[config.mk]
export PLATFORM = ihp-sg13g2
export DESIGN_NAME = pe_array_feeder
export DESIGN_NICKNAME = d
export VERILOG_FILES = /design/src/rtl/pe_array_feeder.sv
export SDC_FILE = /design/constraint.sdc
export NUM_CORES = 1
export LEC_CHECK = 0
export BUFFER_PORTS_ARGS = -buffer_cell sg13g2_buf_2
export CELL_PAD_IN_SITES_DETAIL_PLACEMENT = 1
export CELL_PAD_IN_SITES_GLOBAL_PLACEMENT = 2
export CORE_UTILIZATION = 36
export CTS_BUF_LIST = sg13g2_buf_4 sg13g2_buf_8 sg13g2_buf_16
export DETAILED_ROUTE_END_ITERATION = 12
export HOLD_SLACK_MARGIN = 0.02
export PLACE_DENSITY_LB_ADDON = 0.1
export SLEW_MARGIN = 5
export SYNTH_ARGS = -nofsm -noshare
export SYNTH_HDL_FRONTEND = slang
export SYNTH_SLANG_ARGS = --single-unit
[constraint.sdc]
create_clock -name clk -period 1.7 [get_ports clk]
set_input_delay 0.34 -clock clk [delete_from_list [all_inputs] [get_ports clk]]
set_output_delay 0.34 -clock clk [all_outputs]
set_load 0.05 [all_outputs]
[src/rtl/pe_array_feeder.sv]
// rtl/pe_array_feeder.sv - Feeds row/weight beats into a 16x2 PE array and sequences the
// round/write-back strobe once a job of k_len beats has been accepted.
module pe_array_feeder (
  input  logic         clk,
  input  logic         rst_n,
  input  logic         start,
  input  logic [3:0]   k_len,
  input  logic [3:0]   acc_sel,
  input  logic [3:0]   rnd_sel,
  input  logic         in_valid,
  output logic         in_ready,
  input  logic [255:0] in_row,
  input  logic [31:0]  in_wgt,
  output logic [255:0] data_input_matrix,
  output logic [31:0]  data_weight_matrix,
  output logic         mac_en,
  output logic [3:0]   add_number,
  output logic [3:0]   rounder_number,
  output logic         rounder_en,
  output logic         busy,
  output logic         done
);

  typedef enum logic [1:0] {
    S_IDLE   = 2'd0,
    S_FEED   = 2'd1,
    S_ROUND  = 2'd2,
    S_FINISH = 2'd3
  } state_t;

  state_t         r_state;
  state_t         w_state_nxt;
  logic [4:0]     r_beat_cnt;
  logic [4:0]     r_len;
  logic [3:0]     r_add_number;
  logic [3:0]     r_rounder_number;
  logic [255:0]   r_row;
  logic [31:0]    r_wgt;
  logic           r_mac_en;
  logic           r_rounder_en;
  logic           r_done;

  logic           w_accept;
  logic           w_in_ready;
  logic           w_hs;
  logic           w_last;
  logic           w_busy;
  logic [4:0]     w_cnt_inc;
  logic [4:0]     w_eff_len;

  // k_len of zero stands for a full 16-beat job.
  assign w_eff_len = (k_len == 4'd0) ? 5'd16 : {1'b0, k_len};
  assign w_cnt_inc = r_beat_cnt + 5'd1;

  always_comb begin
    w_state_nxt = r_state;
    w_in_ready  = 1'b0;
    w_busy      = 1'b1;
    w_accept    = 1'b0;
    w_hs        = 1'b0;
    w_last      = 1'b0;
    case (r_state)
      S_IDLE: begin
        w_busy   = 1'b0;
        w_accept = start;
        if (start) w_state_nxt = S_FEED;
      end
      S_FEED: begin
        w_in_ready = 1'b1;
        w_hs       = in_valid;
        w_last     = in_valid && (w_cnt_inc == r_len);
        if (w_last) w_state_nxt = S_ROUND;
      end
      S_ROUND:  w_state_nxt = S_FINISH;
      S_FINISH: w_state_nxt = S_IDLE;
      default:  w_state_nxt = S_IDLE;
    endcase
  end

  always_ff @(posedge clk or negedge rst_n) begin
    if (!rst_n) begin
      r_state          <= S_IDLE;
      r_beat_cnt       <= 5'd0;
      r_len            <= 5'd0;
      r_add_number     <= 4'd0;
      r_rounder_number <= 4'd0;
      r_row            <= 256'd0;
      r_wgt            <= 32'd0;
      r_mac_en         <= 1'b0;
      r_rounder_en     <= 1'b0;
      r_done           <= 1'b0;
    end else begin
      r_state      <= w_state_nxt;
      r_mac_en     <= w_hs;
      r_rounder_en <= (r_state == S_ROUND);
      r_done       <= (r_state == S_FINISH);
      // The selects are captured straight into the output registers so they are
      // already stable in the first busy cycle.
      if (w_accept) begin
        r_beat_cnt       <= 5'd0;
        r_len            <= w_eff_len;
        r_add_number     <= acc_sel;
        r_rounder_number <= rnd_sel;
      end else if (w_hs) begin
        r_beat_cnt <= w_cnt_inc;
      end
      if (w_hs) begin
        r_row <= in_row;
        r_wgt <= in_wgt;
      end
    end
  end

  assign in_ready           = w_in_ready;
  assign busy               = w_busy;
  assign data_input_matrix  = r_row;
  assign data_weight_matrix = r_wgt;
  assign mac_en             = r_mac_en;
  assign add_number         = r_add_number;
  assign rounder_number     = r_rounder_number;
  assign rounder_en         = r_rounder_en;
  assign done               = r_done;

endmodule

Word level (Yosys, flattened, before mapping)
Index checks and enable logic that the tools add are counted.

storage, ports and cells
  input bits = 304
  register bits after elaboration = 311
  word-level logic and storage cells = 32

cells by class
  equal/unequal tests = 6
  add/subtract/negate cells = 1
  muxes and demuxes = 10
  reductions and logical operators = 5

operator list
  operator               number
  $mux W5                3
  $pmux W2 S4            1
  $add A5 B1 Y5 const B  1
  $eq A5 B5 Y1           1
  $eq A2 B2 Y1 const B   2
  $logic_not A4 Y1       1
  $mux W1                4
  $mux W2                2
  $ne A2 B2 Y1 const B   2
  $eq A2 B1 Y1 const B   1
  $logic_not A2 Y1       1
  $reduce_and A2 Y1      1
  $reduce_bool A2 Y1     1
  $logic_and A1 B1 Y1    1

Depth between registers and ports, before layout
Gate-level depths: netlist of the first run.

  depth after elaboration = 5
  depth in mapped cells = 7

Least setup slack after synthesis of the first run
Ideal clock, no wire load.

  kind = register to register
  start = register r_state[0]
  end = register r_row[0] (netlist: data_input_matrix[0])
  cell stages (with the launch flop) = 7
  clock period less this slack = 1194 ps
  data required time = 1577 ps
  path slack = 506 ps
  data arrival time = 1070 ps
  buffers on the path = 2
  cell sequence = dfrbpq_1 nor2b_2 nand2_2 inv_8 buf_16 buf_8 mux2_1

on the way
  word-level cells in the longest chain between the ends = 2

ends and longest elaborated chain
  item                    RTL line  text
  from (decl)             31        state_t r_state;
  from (signal assigned)  93        r_state <= w_state_nxt;
  $eq A2 B1 Y1            62        case (r_state)
  $mux W1                 62
  to (signal assigned)    108       r_row <= in_row;
  to (decl)               37        logic [255:0] r_row;

No other way between the ends.
A chain may end at the register's enable or synchronous reset.

Worst setup path after layout of the first run
  start = register r_state[0]
  end = register r_row[75] (netlist: data_input_matrix[75])

Same word-level chain as after synthesis.

==> impl_metrics.csv, run 1 <==
group,metric,value,unit
run_status,outcome,"finished, final reports clean",
worst_setup_path,crit_fanout,8,
clocking,htreeDepth,3,
yosys,syn-num-nets,1004,
yosys,syn_inst,700,
clocking,clk_pin_slew,0.03,ns
cells_and_area,multi_input_area,5920,um^2
worst_setup_path,reg2reg_depth,7,
clocking,clockBufferDepth,3,
die,start_util,0.364,
global_routing,grt_pass1_vias,9402,
yosys,netlist.area_leader.share,0.690,
timing,fin_tns_setup,0,ns
hold_path,min_to,"data_input_matrix[16]",
placed_design,hpwl,49600,um
drt,drtPass1Iterations,4,
clocking,cts_tree,"done",
die,core,60700,um^2
clocking,postCtsResizedCells,0,
global_routing,grt_pass1_wl,82100,um
yosys,synth_area_leaders,"dfrbpq_1, mux2_1, buf_8",
drt,route.layer.metal2.wl,29800,um
worst_setup_path,required,1.88,ns
cells_and_area,nNetsFinal,1735,
drt,viasPerCell,5.65,
placed_design,pre_cts_slack,0.301,ns
worst_setup_path,cp-end-kind,"flip-flop",
die,fp.dieArea,79900,um^2
global_routing,antenna_found_initial,0,
drt,metal3_wirelength,28700,um
hold_path,hp-start,"in_row[16]",
timing,setup_slack,0.353,ns
global_routing,track_usage,0.0941,
worst_setup_path,rrSetupSlack,0.35,ns
cells_and_area,seqCellArea,15200,um^2
cells_and_area,area_delta_synth_final,34.7,%
power,ir_worst_vdd,13000,uV
timing,drv_slew,0,
hold_path,hold_class,"in -> reg",
flow_run,cap_violations,0,
cells_and_area,final_cell_area,29700,um^2
timing,fmax,742,MHz
clocking,postCtsSetupRepairBufs,0,
worst_setup_path,rr_endpoint,"data_input_matrix[75]",
yosys,synth_cell_type_count,26,
drt,drt_iter0_markers,307,
timing,setup_viol_count_final,0,
timing,skew,0.00663,ns
worst_setup_path,arrival,1.53,ns
drt,wire_per_inst,41.4,um
placed_design,port_buffers,604,
clocking,ctsHoldBuffers,0,
drt,wl_metal4,695,um
timing,hold_viol,0,
cells_and_area,final_cells,1431,
yosys,synth_seq_cells,311,
timing,tightest_slew,0.257,ns
die,die_w,283,um
placed_design,dp.cells,1381,
die,io_pins,605,
hold_path,min_path_cells,2,
cells_and_area,fillCellCount,3698,
clocking,insertion_delay,0.31,ns
placed_design,gp_congestion,0.610,
clocking,clock_sinks,311,
die,die_h,283,um
power,p_per_area,1160,nW/um^2
drt,ant_nets,0,
worst_setup_path,reg2reg_from,"r_state[0]",
worst_setup_path,worstSetupPathType,"reg -> reg",
yosys,synth.largest_area_cell,"dfrbpq_1",
worst_setup_path,cp-start-kind,"flip-flop",
cells_and_area,drive_gt1_frac,0.493,
drt,topRoutingLayerUsed,"Metal4",
placed_design,dpl_cell_area,27700,um^2
die,rows,65,
yosys,syn_area_per_cell,31.6,um^2
yosys,synth_area,22100,um^2
timing,fin_crit,1.35,ns
power,leakage,2070,nW
yosys,yosysWarnings,1,
die,n_tap_cell,0,
drt,drc,0,
clocking,clockRootBuffer,"buf_8",
global_routing,grt_max_degree,9,
timing,drv_fanout,0,
yosys,ys_seq_area_frac,0.690,
drt,vias,8090,
global_routing,overflow,0,
timing,min_period_over_period,0.792,
timing,slew-limit-headroom,0.897,
cells_and_area,antenna_cells,0,
drt,routed_wl,59200,um
timing,rsz0062_at_grt,"no",
clocking,cts-buffers-inserted,48,
-- critical path, cell delays in order (launching register included) --
cell      delay [ns]
dfrbpq_1        0.21
nor2b_2         0.16
nand2_2         0.17
inv_8           0.07
buf_8           0.09
buf_1           0.16
buf_2           0.19
mux2_1          0.18
-- Yosys cell counts --
| cell | number |
|---|---|
| a21o_1 | 1 |
| nand3_1 | 2 |
| nor2b_2 | 1 |
| buf_4 | 2 |
| nand2b_1 | 5 |
| buf_16 | 3 |
| inv_1 | 4 |
| dfrbpq_1 | 311 |
| a21oi_1 | 2 |
| buf_1 | 1 |
| inv_8 | 1 |
| nor4_1 | 1 |
| xnor2_1 | 4 |
| nand3b_1 | 1 |
| nand2_2 | 1 |
| and2_1 | 5 |
| buf_2 | 2 |
| nand2_1 | 3 |
| mux2_1 | 302 |
| o21ai_1 | 11 |
| nand4_1 | 2 |
| buf_8 | 30 |
| or2_2 | 1 |
| nor2_1 | 2 |
| or2_1 | 1 |
| xor2_1 | 1 |
-- power breakdown --
group / total, mW / switching (mW) / internal (mW)
Sequential: 15.8 / 1.20 / 14.6
Clock: 5.86 / 2.06 / 3.80
Combinational: 12.8 / 8.30 / 4.48
Total: 34.5 / 11.6 / 22.9
-- area by class of cell --
class | count | share of cell area
clock buffers | 49 | 0.0681
clock inverters | 1 | 0.000183
inverters | 5 | 0.00134
multi-input cells | 346 | 0.199
flip-flops and latches | 311 | 0.512
repair buffers | 719 | 0.219
-- flip-flops by register name (all words and copies together) (netlist names) --
| register | cells |
|---|---|
| add_number | 4 |
| data_input_matrix | 256 |
| data_weight_matrix | 32 |
| done | 1 |
| mac_en | 1 |
| r_beat_cnt | 5 |
| r_len | 5 |
| r_state | 2 |
| rounder_en | 1 |
| rounder_number | 4 |
-- stage by stage --
stage / hold WS, ns / power [mW] / util
CTS: 0.182 / 34.7 / 0.490
global placement: 0.291 / 28.7 / 0.456
finish: 0.223 / 34.5 / 0.490
floorplan: 0.282 / 24.8 / -
global route: 0.177 / 35.7 / 0.490
detailed placement: 0.301 / 28.8 / 0.456
-- cells by family (layout without fill, tap and decap cells) --
kind of cell,count (synthesis),in the layout,synth area share
flip-flops,311,311,0.690
AO/OA/AOI/OAI,14,14,0.00591
AND/OR/NAND/NOR,25,25,0.0106
XOR/XNOR,5,5,0.00329
multiplexers,302,302,0.248
buffers and inverters,43,774,0.0425
-- cells in the final DEF, fill, tap and decap left out --
| master | instances |
|---|---|
| xnor2_1 | 4 |
| buf_2 | 640 |
| inv_1 | 5 |
| buf_16 | 40 |
| mux2_1 | 302 |
| buf_1 | 67 |
| inv_8 | 1 |
| nor2_1 | 2 |
| nand3_1 | 2 |
| nand2_1 | 3 |
| a21oi_1 | 2 |
| nor4_1 | 1 |
| buf_4 | 6 |
| and2_1 | 5 |
| xor2_1 | 1 |
| a21o_1 | 1 |
| nand3b_1 | 1 |
| or2_1 | 1 |
| buf_8 | 15 |
| nand4_1 | 2 |
| or2_2 | 1 |
| nand2b_1 | 5 |
| dfrbpq_1 | 311 |
| o21ai_1 | 11 |
| nand2_2 | 1 |
| nor2b_2 | 1 |
-- worst max path at each step --
| stage | from | to | slack [ns] | cells after the start |
|---|---|---|---|---|
| 2_1_floorplan | r_state[0] | data_input_matrix[0] | 0.51 | 6 |
| 3_3_place_gp | in_valid | data_input_matrix[70] | 0.33 | 7 |
| 3_5_place_dp | in_valid | data_input_matrix[75] | 0.30 | 7 |
| 4_1_cts | r_state[0] | data_input_matrix[75] | 0.32 | 7 |
| 5_1_grt | r_state[0] | data_input_matrix[75] | 0.24 | 7 |
| 6_report | r_state[0] | data_input_matrix[75] | 0.35 | 7 |
-- routing by layer --
layer | vias up | GRT usage
Metal2 | 3845 | 0.215
Metal4 | 0 | 0.00178
Metal5 | - | 0
Metal1 | 4203 | -
Metal3 | 42 | 0.164
Power figures use the tool's default switching activity.
==> inputs of run 2 (changes only) <==
CORE_UTILIZATION = 30   (was 36)
clock period = 1.15 ns   (was 1.7 ns; I/O delays follow)
==> run 2 against run 1 <==
  * Die area grew 17%
  * Wire length grew 3.9%
  * Core utilization shrank 7.1 points
  * Clock-buffer cell count is the same
  * Flip-flop and latch count is the same
  * Register-to-register slack lost 0.28 ns
  * Clock skew shrank 0.00098 ns
  * Fmax grew 25%
  * Critical path type unchanged
==> impl_metrics.csv, run 2 (synthesis results as in run 1) <==
group,metric,value,unit
global_routing,track_usage,0.0824,
clocking,clockBufferDepth,3,
die,die_w,306,um
die,rows,71,
power,leakage,2790,nW
run_status,outcome,"finished, final reports clean",
flow_run,cap_violations,0,
worst_setup_path,cp-end-kind,"flip-flop",
cells_and_area,antenna_cells,0,
hold_path,hold_class,"in -> reg",
drt,metal3_wirelength,28300,um
worst_setup_path,endpoint,"data_input_matrix[60]",
clocking,htreeDepth,3,
timing,drv_slew,0,
die,core,72700,um^2
placed_design,port_buffers,604,
global_routing,grt_pass1_wl,83900,um
clocking,cts_tree,"done",
worst_setup_path,cp-start-kind,"flip-flop",
cells_and_area,drive_gt1_frac,0.508,
clocking,cts-buffers-inserted,48,
clocking,clock_sinks,311,
timing,hold_viol,0,
die,die_h,306,um
timing,tightest_slew,0.240,ns
global_routing,grt_max_degree,9,
timing,skew,0.00565,ns
timing,holdWs,0.0964,ns
drt,route.layer.metal2.wl,32700,um
clocking,clockRootBuffer,"buf_8",
timing,setup_slack,0.0733,ns
die,n_tap_cell,0,
placed_design,pre_cts_slack,-0.0963,ns
timing,drv_fanout,0,
worst_setup_path,reg2reg_from,"r_state[0]",
drt,viasPerCell,5.71,
global_routing,overflow,0,
cells_and_area,fillCellCount,4600,
placed_design,gp_congestion,0.617,
worst_setup_path,worstSetupPathType,"reg -> reg",
timing,slew-limit-headroom,0.904,
global_routing,antenna_found_initial,0,
cells_and_area,layout_commonest_cell,"buf_2",
cells_and_area,area_delta_synth_final,37.8,%
timing,min_period_over_period,0.936,
cells_and_area,final_cell_mix,"buf_2, dfrbpq_1, mux2_1",
worst_setup_path,required,1.35,ns
timing,fmax,929,MHz
timing,rsz0062_at_grt,"no",
clocking,ctsHoldBuffers,0,
die,fp.dieArea,93900,um^2
clocking,clk_pin_slew,0.03,ns
cells_and_area,nNetsFinal,1761,
timing,fin_crit,1.08,ns
worst_setup_path,reg2reg_depth,7,
drt,ant_nets,0,
drt,drt_iter0_markers,222,
drt,vias,8322,
clocking,insertion_delay,0.32,ns
drt,drtPass1Iterations,4,
drt,routed_wl,61500,um
cells_and_area,largest_reg_flops,256,
worst_setup_path,arrival,1.28,ns
power,ir_worst_vdd,19100,uV
worst_setup_path,rrSetupSlack,0.07,ns
die,io_pins,605,
worst_setup_path,cp-startpoint,"r_state[0]",
worst_setup_path,rr_endpoint,"data_input_matrix[60]",
drt,drc,0,
drt,wl_metal4,471,um
die,start_util,0.304,
worst_setup_path,crit_fanout,8,
power,p_per_area,1700,nW/um^2
global_routing,grt_pass1_vias,9713,
timing,setup_viol_count_final,0,
placed_design,hpwl,51300,um
drt,wire_per_inst,42.2,um
[run 2: cell count changes in the layout (fill, tap and decap cells not counted), moves of 2 or more]
| cell | previous run | this run |
|---|---|---|
| buf_8 | 15 | 38 |
| buf_1 | 67 | 60 |
| buf_16 | 40 | 42 |
| buf_4 | 6 | 13 |
[run 2: critical path, stage by stage (launching register included)]
cell      delay [ns]
dfrbpq_2        0.18
nor2b_2         0.12
nand2_2         0.11
inv_8           0.06
buf_16          0.08
buf_8           0.09
buf_1           0.13
mux2_1          0.18
[run 2: stage by stage]
step / setup TNS, ns / util / cell area, um^2 / std cells / power (mW)
finish: 0 / 0.419 / 30400 / 1457 / 51.7
global route: 0 / 0.419 / 30400 / 1457 / 53.6
CTS: 0 / 0.418 / 30400 / 1457 / 52.1
detailed placement: -0.688 / 0.390 / 28300 / 1406 / 43.2
global placement: 0 / 0.390 / 28300 / 1405 / 43.1
floorplan: -7.65 / - / 22200 / 700 / 36.8
[run 2: layout make-up]
class	instances	area [um^2]	area share
Multi-Input combinational cell	346	5920	0.194
Clock buffer	49	2030	0.0666
Clock inverter	1	5.44	0.000179
Timing Repair Buffer	745	7210	0.237
Sequential cell	311	15200	0.501
Inverter	5	39.9	0.00131
[run 2: repair_timing]
| action | CTS | global route |
|---|---|---|
| gates resized for setup | 6 | 8 |
| setup buffers | 1 | 1 |
| setup endpoints to repair | 18 | 13 |
| pin swaps | 1 | 3 |
[run 2: power by group]
group          internal [mW]  switching, mW
Clock                   5.61           3.13
Combinational           7.17           12.5
Sequential              21.6           1.71
[run 2: worst min-delay path by stage]
stage / from / endpoint / slack, ns / cells past startpoint
final: in_row[178] / data_input_matrix[178] / 0.1 / 2
after global routing: in_row[135] / data_input_matrix[135] / 0.04 / 2
after CTS: in_row[56] / data_input_matrix[56] / 0.05 / 2
after detailed placement: data_input_matrix[125] / data_input_matrix[125] / 0.31 / 1
after global placement: data_input_matrix[28] / data_input_matrix[28] / 0.31 / 1
after floorplan: r_state[0] / done / 0.28 / 1
[run 2: routing by layer]
| metal | share of wire | GRT usage | vias to the layer above |
|---|---|---|---|
| Metal1 | - | - | 4252 |
| Metal2 | 0.53 | 0.196 | 4037 |
| Metal3 | 0.46 | 0.138 | 33 |
| Metal4 | 0.0077 | 0.000996 | 0 |
| Metal5 | 0 | 0 | - |
==> inputs of run 3 (changes only) <==
clock period = 0.9 ns   (was 1.15 ns; I/O delays follow)
==> run 3 against run 2 <==
  * The flow now finishes with violations (negative setup slack)
  * Combinational power is 83% higher
  * Cell count grew 24%
  * Worst setup slack worse by 0.25 ns
  * Wire length rose by 14%
  * Total power grew 51%
  * Worst hold slack worse by 0.037 ns
  * Sequential share of layout area fell by 13 points
  * Register-to-register slack got worse by 0.25 ns
  * Flip-flop and latch count unchanged
  * Fmax hardly changed
  * Clock skew up 0.00056 ns
  * First-iteration DRC count rose by 66%
  * Critical endpoint is now data_input_matrix[35]
  * Largest power group is now combinational cells
==> impl_metrics.csv, run 3 (synthesis results as in run 1) <==
group,metric,value,unit
cells_and_area,drive_gt1_frac,0.454,
cells_and_area,antenna_cells,0,
run_status,violations,"negative setup slack",
power,ir_worst_vdd,25200,uV
global_routing,grt_pass1_vias,10839,
drt,drc,0,
timing,fmax,928,MHz
drt,routed_wl,70000,um
drt,ant_nets,0,
cells_and_area,final_cell_area,41200,um^2
die,core,72700,um^2
cells_and_area,final_util,0.567,
global_routing,grt_use_metal2,0.217,
timing,fin_crit,1.08,ns
clocking,clock_sinks,311,
timing,drv_slew,0,
drt,drt_iter0_markers,369,
timing,fin_tns_setup,-38.27,ns
placed_design,gp_congestion,0.623,
clocking,insertion_delay,0.33,ns
clocking,clockBufferDepth,3,
clocking,clk_pin_slew,0.03,ns
power,leakage,2370,nW
die,die_h,306,um
die,die_w,306,um
timing,setup_slack,-0.178,ns
cells_and_area,largest_reg_flops,256,
placed_design,dpl_cell_area,29000,um^2
placed_design,port_buffers,604,
cells_and_area,layout_commonest_cell,"buf_2",
global_routing,grt_use_metal3,0.138,
placed_design,hpwl,50300,um
worst_setup_path,cp_slowest_cell,"dfrbpq_2",
worst_setup_path,arrival,1.28,ns
cells_and_area,area_delta_synth_final,86.6,%
timing,setup_viol_count_final,310,
worst_setup_path,cp-start-kind,"flip-flop",
clocking,clockRootBuffer,"buf_8",
worst_setup_path,reg2reg_depth,8,
clocking,htreeDepth,3,
timing,drv_fanout,0,
hold_path,hp-start,"acc_sel[3]",
die,start_util,0.304,
timing,hold_viol,0,
cells_and_area,nNetsFinal,2105,
drt,drtPass1Iterations,4,
worst_setup_path,rr_endpoint,"data_input_matrix[35]",
worst_setup_path,worstSetupPathType,"reg -> reg",
timing,skew,0.00621,ns
clocking,cts_tree,"done",
die,n_tap_cell,0,
power,power,78.0,mW
placed_design,dp.cells,1410,
worst_setup_path,crit_fanout,8,
worst_setup_path,cp-end-kind,"flip-flop",
die,fp.dieArea,93900,um^2
cells_and_area,final_cell_mix,"buf_2, mux2_1, dlygate4sd3_1",
hold_path,min_path_cells,2,
worst_setup_path,required,1.10,ns
worst_setup_path,cpPeakStageDelay,0.19,ns
timing,min_period_over_period,1.20,
flow_run,cap_violations,0,
drt,viasPerCell,5.35,
clocking,cts-buffers-inserted,48,
global_routing,grtUsagemetal4,0.000407,
timing,tightest_slew,0.246,ns
worst_setup_path,cp_cell_sequence,"nor2b_2 > nand2_2 > inv_8 > buf_16 > buf_16 > buf_16 > buf_16 > mux2_1",
global_routing,grt_pass1_wl,90800,um
worst_setup_path,cp_common_cell,"buf_16",
global_routing,overflow,0,
worst_setup_path,rrSetupSlack,-0.18,ns
cells_and_area,final_cells,1801,
timing,holdWs,0.0596,ns
global_routing,grt_max_degree,9,
power,p_per_area,1890,nW/um^2
drt,vias,9639,
hold_path,hold_class,"in -> reg",
die,rows,71,
global_routing,antenna_found_initial,0,
global_routing,top_usage_layer,"Metal2",
hold_path,min_to,"add_number[3]",
run_status,outcome,"finished with violations",
timing,slew-limit-headroom,0.902,
placed_design,pre_cts_slack,-0.368,ns
die,io_pins,605,
global_routing,track_usage,0.0870,
drt,wire_per_inst,38.9,um
timing,rsz0062_at_grt,"yes",
cells_and_area,fillCellCount,3995,
worst_setup_path,reg2reg_from,"r_state[0]",
==> run 3: cell types whose count changed in the layout (fill, tap and decap cells not counted), sizes merged <==
cell         change
dlygate4sd3    +291
buf             +53
==> run 3: timing repair <==
item                       4_1_cts  5_1_grt
setup buffers                   25       36
hold buffers                   250       41
setup endpoints to repair      335      597
resized for setup              120      501
pin swaps                        8        5
hold endpoints to repair       250       41
==> run 3: metal layers <==
layer | wire length (um) | vias to the layer above
Metal1 | - | 4942
Metal2 | 39800 | 4612
Metal3 | 29100 | 85
Metal4 | 1120 | 0
Metal5 | 0 | -
==> run 3: how the worst max path moves through the flow <==
stage	start	to	slack, ns	depth (start not counted)
after floorplan	r_state[0]	data_input_matrix[0]	-0.28	6
after global placement	r_state[0]	data_input_matrix[181]	-0.13	6
after detailed placement	r_state[0]	data_input_matrix[159]	-0.37	8
after CTS	r_state[0]	busy	-0.21	4
after global routing	r_state[0]	data_input_matrix[4]	-0.25	8
final	r_state[0]	data_input_matrix[35]	-0.18	8
==> run 3: cell type report <==
type	instances	area, um^2	share of cell area
clock inverters	1	5.44	0.000132
inverters	5	39.9	0.000968
clock buffers	49	2030	0.0492
flip-flops and latches	311	15300	0.371
repair buffers	1089	18000	0.436
multi-input cells	346	5920	0.144
==> run 3: critical path, delay by kind of cell (launching register included) <==
family        cells  cell delay (ns)
flops             1             0.19
mux               1             0.17
buf+inv           5             0.38
simple gates      2             0.22
==> run 3: where the power goes <==
group | internal (mW) | switching [mW]
clock network | 7.17 | 4.11
registers | 27.7 | 3.23
logic | 18.8 | 17.0
total | 53.7 | 24.3
